===== src/rtl/multicycle_controller_if.sv =====
// Control/status bundle between the multicycle RV32I datapath (master) and its
// sequencing controller (slave).
interface multicycle_controller_if;
    logic [6:0] op;
    logic [2:0] func3;
    logic [6:0] func7;
    logic       zero;
    logic       neg;
    logic       pcwrite;
    logic       adrsrc;
    logic       memwrite;
    logic       irwrite;
    logic       regwrite;
    logic [2:0] immsrc;
    logic [1:0] alusrca;
    logic [1:0] alusrcb;
    logic [2:0] aluop;
    logic [1:0] resultsrc;
    logic       halted;

    modport master (
        output op, func3, func7, zero, neg,
        input  pcwrite, adrsrc, memwrite, irwrite, regwrite, immsrc,
               alusrca, alusrcb, aluop, resultsrc, halted
    );

    modport slave (
        input  op, func3, func7, zero, neg,
        output pcwrite, adrsrc, memwrite, irwrite, regwrite, immsrc,
               alusrca, alusrcb, aluop, resultsrc, halted
    );
endinterface


===== src/rtl/multicycle_controller.sv =====
// Moore FSM sequencing the shared-resource multicycle RV32I datapath.
// Outputs decode from the state register; only BRANCH's pcwrite looks at zero/neg.
module multicycle_controller (
    input  logic                          clk,
    input  logic                          rst,
    multicycle_controller_if.slave        io_bus
);
    typedef enum logic [3:0] {
        S_FETCH    = 4'd0,
        S_DECODE   = 4'd1,
        S_EXEC_R   = 4'd2,
        S_EXEC_I   = 4'd3,
        S_ALU_WB   = 4'd4,
        S_MEM_ADR  = 4'd5,
        S_MEM_RD   = 4'd6,
        S_MEM_WB   = 4'd7,
        S_MEM_WR   = 4'd8,
        S_BRANCH   = 4'd9,
        S_JAL      = 4'd10,
        S_JALR_ADR = 4'd11,
        S_JALR_JMP = 4'd12,
        S_LUI      = 4'd13,
        S_HALT     = 4'd14
    } state_t;

    localparam logic [6:0] OP_R     = 7'b0110011;
    localparam logic [6:0] OP_I     = 7'b0010011;
    localparam logic [6:0] OP_LOAD  = 7'b0000011;
    localparam logic [6:0] OP_STORE = 7'b0100011;
    localparam logic [6:0] OP_BR    = 7'b1100011;
    localparam logic [6:0] OP_JAL   = 7'b1101111;
    localparam logic [6:0] OP_JALR  = 7'b1100111;
    localparam logic [6:0] OP_LUI   = 7'b0110111;

    state_t r_state;
    state_t w_next;

    function automatic logic [2:0] f_aluop(input logic [2:0] f3, input logic sub_sel);
        logic [2:0] res;
        case (f3)
            3'b000:  res = sub_sel ? 3'b001 : 3'b000;
            3'b111:  res = 3'b010;
            3'b110:  res = 3'b011;
            3'b010:  res = 3'b100;
            3'b011:  res = 3'b101;
            3'b100:  res = 3'b110;
            default: res = 3'b000;
        endcase
        return res;
    endfunction

    function automatic logic f_alu_f3_ok(input logic [2:0] f3);
        logic ok;
        case (f3)
            3'b000, 3'b111, 3'b110, 3'b010, 3'b011, 3'b100: ok = 1'b1;
            default:                                        ok = 1'b0;
        endcase
        return ok;
    endfunction

    function automatic logic f_br_f3_ok(input logic [2:0] f3);
        logic ok;
        case (f3)
            3'b000, 3'b001, 3'b100, 3'b101: ok = 1'b1;
            default:                        ok = 1'b0;
        endcase
        return ok;
    endfunction

    // State register
    always_ff @(posedge clk or posedge rst) begin
        if (rst) begin
            r_state <= S_FETCH;
        end else begin
            r_state <= w_next;
        end
    end

    // Next-state logic
    always_comb begin
        w_next = S_HALT;
        case (r_state)
            S_FETCH:  w_next = S_DECODE;
            S_DECODE: begin
                case (io_bus.op)
                    OP_R:     w_next = f_alu_f3_ok(io_bus.func3) ? S_EXEC_R : S_HALT;
                    OP_I:     w_next = f_alu_f3_ok(io_bus.func3) ? S_EXEC_I : S_HALT;
                    OP_LOAD:  w_next = S_MEM_ADR;
                    OP_STORE: w_next = S_MEM_ADR;
                    OP_BR:    w_next = f_br_f3_ok(io_bus.func3) ? S_BRANCH : S_HALT;
                    OP_JAL:   w_next = S_JAL;
                    OP_JALR:  w_next = S_JALR_ADR;
                    OP_LUI:   w_next = S_LUI;
                    default:  w_next = S_HALT;
                endcase
            end
            S_EXEC_R:   w_next = S_ALU_WB;
            S_EXEC_I:   w_next = S_ALU_WB;
            S_ALU_WB:   w_next = S_FETCH;
            S_MEM_ADR:  w_next = (io_bus.op == OP_LOAD) ? S_MEM_RD : S_MEM_WR;
            S_MEM_RD:   w_next = S_MEM_WB;
            S_MEM_WB:   w_next = S_FETCH;
            S_MEM_WR:   w_next = S_FETCH;
            S_BRANCH:   w_next = S_FETCH;
            S_JAL:      w_next = S_ALU_WB;
            S_JALR_ADR: w_next = S_JALR_JMP;
            S_JALR_JMP: w_next = S_ALU_WB;
            S_LUI:      w_next = S_FETCH;
            S_HALT:     w_next = S_HALT;
            default:    w_next = S_HALT;
        endcase
    end

    // Output decode; reset holds every enable and select low even though state reads FETCH
    always_comb begin
        io_bus.pcwrite   = 1'b0;
        io_bus.adrsrc    = 1'b0;
        io_bus.memwrite  = 1'b0;
        io_bus.irwrite   = 1'b0;
        io_bus.regwrite  = 1'b0;
        io_bus.immsrc    = 3'b000;
        io_bus.alusrca   = 2'b00;
        io_bus.alusrcb   = 2'b00;
        io_bus.aluop     = 3'b000;
        io_bus.resultsrc = 2'b00;
        io_bus.halted    = 1'b0;
        if (rst) begin
            io_bus.pcwrite = 1'b0;
        end else begin
            case (r_state)
                S_FETCH: begin
                    io_bus.irwrite   = 1'b1;
                    io_bus.alusrcb   = 2'b10;
                    io_bus.resultsrc = 2'b10;
                    io_bus.pcwrite   = 1'b1;
                end
                S_DECODE: begin
                    io_bus.alusrca = 2'b01;
                    io_bus.alusrcb = 2'b01;
                    io_bus.immsrc  = 3'b010;
                end
                S_EXEC_R: begin
                    io_bus.alusrca = 2'b10;
                    io_bus.aluop   = f_aluop(io_bus.func3, io_bus.func7[5]);
                end
                S_EXEC_I: begin
                    io_bus.alusrca = 2'b10;
                    io_bus.alusrcb = 2'b01;
                    io_bus.aluop   = f_aluop(io_bus.func3, 1'b0);
                end
                S_ALU_WB: io_bus.regwrite = 1'b1;
                S_MEM_ADR: begin
                    io_bus.alusrca = 2'b10;
                    io_bus.alusrcb = 2'b01;
                    io_bus.immsrc  = (io_bus.op == OP_LOAD) ? 3'b000 : 3'b001;
                end
                S_MEM_RD: io_bus.adrsrc = 1'b1;
                S_MEM_WB: begin
                    io_bus.regwrite  = 1'b1;
                    io_bus.resultsrc = 2'b01;
                end
                S_MEM_WR: begin
                    io_bus.adrsrc   = 1'b1;
                    io_bus.memwrite = 1'b1;
                end
                S_BRANCH: begin
                    io_bus.alusrca = 2'b10;
                    io_bus.aluop   = 3'b001;
                    case (io_bus.func3)
                        3'b000:  io_bus.pcwrite = io_bus.zero;
                        3'b001:  io_bus.pcwrite = ~io_bus.zero;
                        3'b100:  io_bus.pcwrite = io_bus.neg;
                        3'b101:  io_bus.pcwrite = ~io_bus.neg;
                        default: io_bus.pcwrite = 1'b0;
                    endcase
                end
                S_JAL, S_JALR_JMP: begin
                    io_bus.alusrca = 2'b01;
                    io_bus.alusrcb = 2'b10;
                    io_bus.pcwrite = 1'b1;
                end
                S_JALR_ADR: begin
                    io_bus.alusrca = 2'b10;
                    io_bus.alusrcb = 2'b01;
                end
                S_LUI: begin
                    io_bus.immsrc    = 3'b011;
                    io_bus.resultsrc = 2'b11;
                    io_bus.regwrite  = 1'b1;
                end
                S_HALT:  io_bus.halted = 1'b1;
                default: io_bus.halted = 1'b1;
            endcase
        end
    end
endmodule


===== src/flat_wrapper.sv =====
// flat-port wrapper written by rule: the top's interface ports become plain ports
module multicycle_controller_flat 
  (clk, rst, io_bus_op, io_bus_func3, io_bus_func7, io_bus_zero, io_bus_neg, io_bus_pcwrite, io_bus_adrsrc, io_bus_memwrite, io_bus_irwrite, io_bus_regwrite, io_bus_immsrc, io_bus_alusrca, io_bus_alusrcb, io_bus_aluop, io_bus_resultsrc, io_bus_halted);
  multicycle_controller_if io_bus_i ();
  input  logic clk;
  input  logic rst;
  input wire logic [$bits(io_bus_i.op)-1:0] io_bus_op;
  input wire logic [$bits(io_bus_i.func3)-1:0] io_bus_func3;
  input wire logic [$bits(io_bus_i.func7)-1:0] io_bus_func7;
  input wire logic [$bits(io_bus_i.zero)-1:0] io_bus_zero;
  input wire logic [$bits(io_bus_i.neg)-1:0] io_bus_neg;
  output wire logic [$bits(io_bus_i.pcwrite)-1:0] io_bus_pcwrite;
  output wire logic [$bits(io_bus_i.adrsrc)-1:0] io_bus_adrsrc;
  output wire logic [$bits(io_bus_i.memwrite)-1:0] io_bus_memwrite;
  output wire logic [$bits(io_bus_i.irwrite)-1:0] io_bus_irwrite;
  output wire logic [$bits(io_bus_i.regwrite)-1:0] io_bus_regwrite;
  output wire logic [$bits(io_bus_i.immsrc)-1:0] io_bus_immsrc;
  output wire logic [$bits(io_bus_i.alusrca)-1:0] io_bus_alusrca;
  output wire logic [$bits(io_bus_i.alusrcb)-1:0] io_bus_alusrcb;
  output wire logic [$bits(io_bus_i.aluop)-1:0] io_bus_aluop;
  output wire logic [$bits(io_bus_i.resultsrc)-1:0] io_bus_resultsrc;
  output wire logic [$bits(io_bus_i.halted)-1:0] io_bus_halted;
  assign io_bus_i.op = io_bus_op;
  assign io_bus_i.func3 = io_bus_func3;
  assign io_bus_i.func7 = io_bus_func7;
  assign io_bus_i.zero = io_bus_zero;
  assign io_bus_i.neg = io_bus_neg;
  assign io_bus_pcwrite = io_bus_i.pcwrite;
  assign io_bus_adrsrc = io_bus_i.adrsrc;
  assign io_bus_memwrite = io_bus_i.memwrite;
  assign io_bus_irwrite = io_bus_i.irwrite;
  assign io_bus_regwrite = io_bus_i.regwrite;
  assign io_bus_immsrc = io_bus_i.immsrc;
  assign io_bus_alusrca = io_bus_i.alusrca;
  assign io_bus_alusrcb = io_bus_i.alusrcb;
  assign io_bus_aluop = io_bus_i.aluop;
  assign io_bus_resultsrc = io_bus_i.resultsrc;
  assign io_bus_halted = io_bus_i.halted;
  multicycle_controller u_core (.clk(clk), .rst(rst), .io_bus(io_bus_i));
endmodule

===== config.mk =====
export PLATFORM = ihp-sg13g2
export DESIGN_NAME = multicycle_controller_flat
export DESIGN_NICKNAME = d
export VERILOG_FILES = /design/src/rtl/multicycle_controller_if.sv /design/src/rtl/multicycle_controller.sv /design/src/flat_wrapper.sv
export SDC_FILE = /design/constraint.sdc
export NUM_CORES = 1
export LEC_CHECK = 0
export BUFFER_PORTS_ARGS = -buffer_cell sg13g2_buf_2
export CAP_MARGIN = 20
export CORE_MARGIN = 35
export CORE_UTILIZATION = 28
export DETAILED_ROUTE_END_ITERATION = 10
export GPL_TIMING_DRIVEN = 0
export SYNTH_ARGS = -nofsm -noshare
export SYNTH_HDL_FRONTEND = slang
export SYNTH_SLANG_ARGS = --single-unit

===== constraint.sdc =====
create_clock -name clk -period 2.6 [get_ports clk]
set_input_delay 0.52 -clock clk [delete_from_list [all_inputs] [get_ports clk]]
set_output_delay 0.52 -clock clk [all_outputs]
set_load 0.05 [all_outputs]

# --- After elaboration in Yosys (flattened, before gate mapping) ---
# Cells that the tools add are included.
totals:
  regBits: 4
  input_bits: 21
  out_inout_bits: 18
op_classes:
  eq_ne: 28
  muxes: 41
  bitwise_logic: 2
  reduce_logical: 14
op_table:
  columns: ["op", "n"]
  rows:
  - ["$pmux 4 s7", 2]
  - ["$eq 4x4->1 const B", 6]
  - ["$eq 7x6->1 const B", 3]
  - ["$eq 7x7->1 const B", 3]
  - ["$mux 1", 21]
  - ["$pmux 3 s3", 2]
  - ["$pmux 3 s6", 1]
  - ["$eq 4x3->1 const B", 4]
  - ["$pmux 3 s5", 1]
  - ["$reduce_or 14->1", 1]
  - ["$eq 3x3->1 const B", 4]
  - ["$mux 4", 3]
  - ["$reduce_or 4->1", 3]
  - ["$reduce_or 5->1", 2]
  - ["$mux 3", 3]
  - ["$reduce_or 3->1", 3]
  - ["$eq 4x2->1 const B", 2]
  - ["$pmux 2 s2", 2]
  - ["$eq 7x2->1 const B", 1]
  - ["$eq 7x5->1 const B", 1]
  - ["$eq 3x2->1 const B", 2]
  - ["$mux 2", 3]
  - ["$pmux 2 s3", 1]
  - ["$reduce_or 6->1", 1]
  - ["8 further kinds", 10]

# --- Depth between registers and ports, before layout ---
depth:
  word_depth: 8
  mapped_depth: 6
  depth_no_buf: 5

# --- Worst setup path before layout ---
# No wires, ideal clock.
synth_timing:
  path_type: "input to output"
  startpoint: "in rst"
  endpoint: "out io_bus_irwrite"
  arrival_time_ns: 1.395
  required_time_ns: 2.080
  path_slack_ns: 0.685
  path_stages: 3
  n_path_buf: 0
  cell_sequence: "inv_1 -> nand2_1 -> nor4_1"
synth_between:
  elab_chain_len: 1
synth_rtl:
  columns: ["element", "line_no", "rtl"]
  rows:
  - ["start: declaration", "flat_wrapper.sv:6", "input logic rst;"]
  - ["$mux 1", "multicycle_controller.sv:127", "if (rst) begin"]
  - ["end: declaration", "flat_wrapper.sv:15", "output wire logic [$bits(io_bus_i.irwrite)-1:0] io_bus_irwrite;"]
# No other way between the ends.

# --- Worst setup path after layout ---
layout_timing:
  startpoint: "in io_bus_op[3]"
  endpoint: "out io_bus_immsrc[0]"
layout_between:
  elab_chain_len: 4
layout_rtl:
  columns: ["element", "line_no", "rtl"]
  rows:
  - ["start: declaration", "flat_wrapper.sv:7", "input wire logic [$bits(io_bus_i.op)-1:0] io_bus_op;"]
  - ["$eq 7x2->1", "multicycle_controller.sv:155", "io_bus.immsrc = (io_bus.op == OP_LOAD) ? 3'b000 : 3'b001;"]
  - ["$mux 1", "multicycle_controller.sv:155", null]
  - ["$pmux 3 s3", "multicycle_controller.sv:130", "case (r_state)"]
  - ["$mux 3", "multicycle_controller.sv:127", null]
  - ["end: declaration", "flat_wrapper.sv:17", "output wire logic [$bits(io_bus_i.immsrc)-1:0] io_bus_immsrc;"]
# No other way between the ends.

==> metrics.txt <==
Nets 184; share of layout cells above drive strength 1 22.98%; Final Hold Fails 0; first drt pass iteration count 4; top cells by area, synth dfrbpq_1 (15%), nor3_1 (11%), nor2_1 (9.7%), a21oi_1 (9.3%), nand2_1 (6.3%); Peak VDD IR 2.001 mV; Bufs on Longest Clock Path 2; Crit Path Class input port to output pin; max-fanout violation count 0; grt total ovfl 0; CP dominant cell by count buf_2; Post-Syn Instances 121; CTS tree built; Reg2Reg Capture Point u_core.r_state[2]; GP Congestion 0.5448; Worst Setup SP io_bus_op[3]; Leakage approximately 170 nW; setup TNS 0 ps; fin crit share 68.68%; FF+latch count, synth 4; DP Wirelength 3537 microns; area grow syn2layout 27.75%; Worst Path Max Fanout 4; num tapcells 0; Avg WL per Cell around 25 microns; CP Capture Point io_bus_immsrc[0]; crit path time final about 1800 ps; Global Route Usage Sum 2.745%; DP Area 0.001593 sq mm; largest net degree at the start of global routing 9; Worst setup EP type output pin; Filler Cell Count 310; status completed; CTS sink cnt 4; crit path DAT 1270 ps; R2R setup slack between 1000 and 1500 ps; Netlist cell types 29; Post-CTS Setup Repair Bufs 0; Yosys warnings 1; latest clock arrival within the worst-skew pair 130 ps; final instance area 0.001620 sq mm; Placeable Area approximately 0.0043 sq mm; RSZ-0062 raised after global routing no; Largest register FFs 4; synth cell count leaders nor2_1 (17), nor3_1 (15), a21oi_1 (13); biggest regs u_core.r_state x4; DRT antenna net count 0; drt initial violations 39; FMAX 560.0 MHz; Critical Path Source Type input port; R2R Path Start u_core.r_state[1]; sequential area share after synthesis 15.45%; HP Class flop to flop; crit-path leading delay family simple AND/OR/NAND/NOR gates; n_diodes 0; Die W approximately 140 microns; PortBufs 31; share of the synthesized area in the top cell type 15.45%; Biggest register u_core.r_state; Total Wirelength 4084 microns; initial antenna violation count 0; Metal4 wire length 5 microns; count leader, synth nor2_1; Worst path depth 5; vias in the first global route 963; total CTS buffers 3; Cell Rows 17; Die Height 137.3 microns; R2R depth 7; Yosys top cell by area dfrbpq_1; Clock transition at path regs ~30 ps; CTS H-tree depth 1; first-pass GRT wire length 6048 microns; Crit-path slowest cell nor4_2; critical-path cell list buf_2, nand3b_1, nor4_2, a21oi_1, buf_2; average size of a mapped cell around 10 sq um; CP max stage delay 240 ps; hold slack 446.5 ps; wl on Metal2 1978 microns; top_reg_cell synth dfrbpq_1; die footprint 0.01885 sq mm; Critical Path RT 2080 ps; post-synth net total 142; Pins Over Slew Limit 0; Slew headroom between 90 and 100%; CP bufs+invs 2; PwrDens 345.1 mW/mm^2; residual DRC count 0; root buf cell buf_2; Worst Skew 1.691 ps; vias 944; synthesized area roughly 0.0013 sq mm; Ports 39; Metal3 wire len between 2000 and 2500 microns; max_cap viols 0; Worst-Margin Slew 225.2 ps; post-cts sizing count 0; # setup viols final 0; vias per cell 5.863; starting density of the core between 20 and 30%; CTS Hold Buffers Added 0
[area by class of cell]
type / count / area, sq um / share of cell area, %
inverter: 8 / 43.55 / 2.688
clock buffer: 3 / 27.22 / 1.680
timing repair buffer: 37 / 324.8 / 20.04
tie: 1 / 7.258 / 0.4479
buffer: 7 / 59.88 / 3.695
sequential: 4 / 196.0 / 12.09
multi-input combinational: 101 / 961.6 / 59.35
[stage by stage]
step | worst slack, ps | power, mW | instances | utilization, %
2_1_floorplan | 684.6 | 0.4055 | 121 | -
3_3_place_gp | 816.8 | 0.5072 | 152 | 35.88
3_5_place_dp | 811.4 | 0.5239 | 158 | 36.89
4_1_cts | 810.0 | 0.5613 | 161 | 37.52
5_1_grt | 713.2 | 0.6004 | 161 | 37.52
6_report | 814.2 | 0.5591 | 161 | 37.52
[worst min-delay path, delay by kind of cell (launching register included)]
family | cells | cell delay (ps)
DFF | 1 | 190
AOI/OAI and AO/OA | 2 | 140
buffers and inverters | 1 | 90
[cells in the final DEF, fill, tap and decap left out, drive strengths merged, types with 4 or more instances in the layout]
cell type	count
nor2	17
nand4	4
nor3	15
o21ai	6
nor2b	5
nand2	11
nor4	4
a21oi	13
buf	47
inv	8
dfrbpq	4
[power breakdown]
| part | internal [mW] | total (mW) | switching, mW |
|---|---|---|---|
| clock network | 0.0224 | 0.0357 | 0.0132 |
| logic | 0.127 | 0.395 | 0.267 |
| registers | 0.116 | 0.129 | 0.0121 |
| total | 0.266 | 0.559 | 0.293 |
[routing by layer]
layer / track usage, % / part of all wire, %
Metal4: 0 / 0.12
Metal3: 5.026 / 51
Metal2: 6.042 / 48
Metal5: 0 / 0
[worst min path at each step]
stage	start	end	slack [ps]	depth (start not counted)
finish	u_core.r_state[2]	u_core.r_state[1]	450	3
detailed placement	u_core.r_state[2]	u_core.r_state[1]	430	3
global placement	u_core.r_state[2]	u_core.r_state[1]	420	3
global route	u_core.r_state[2]	u_core.r_state[1]	470	3
CTS	u_core.r_state[2]	u_core.r_state[1]	440	3
floorplan	u_core.r_state[0]	u_core.r_state[3]	360	2
[cells by family (layout without fill, tap and decap cells)]
logic type,count (synthesis),in the layout,synth area share (%)
other,1,1,0.5723
buffers and inverters,15,55,8.155
AND/OR/NAND/NOR,70,70,49.36
multiplexers,1,1,1.431
AO/OA/AOI/OAI,26,26,20.45
XOR/XNOR,4,4,4.578
flip-flops,4,4,15.45
Note: power is estimated with default switching activity, not from simulation.
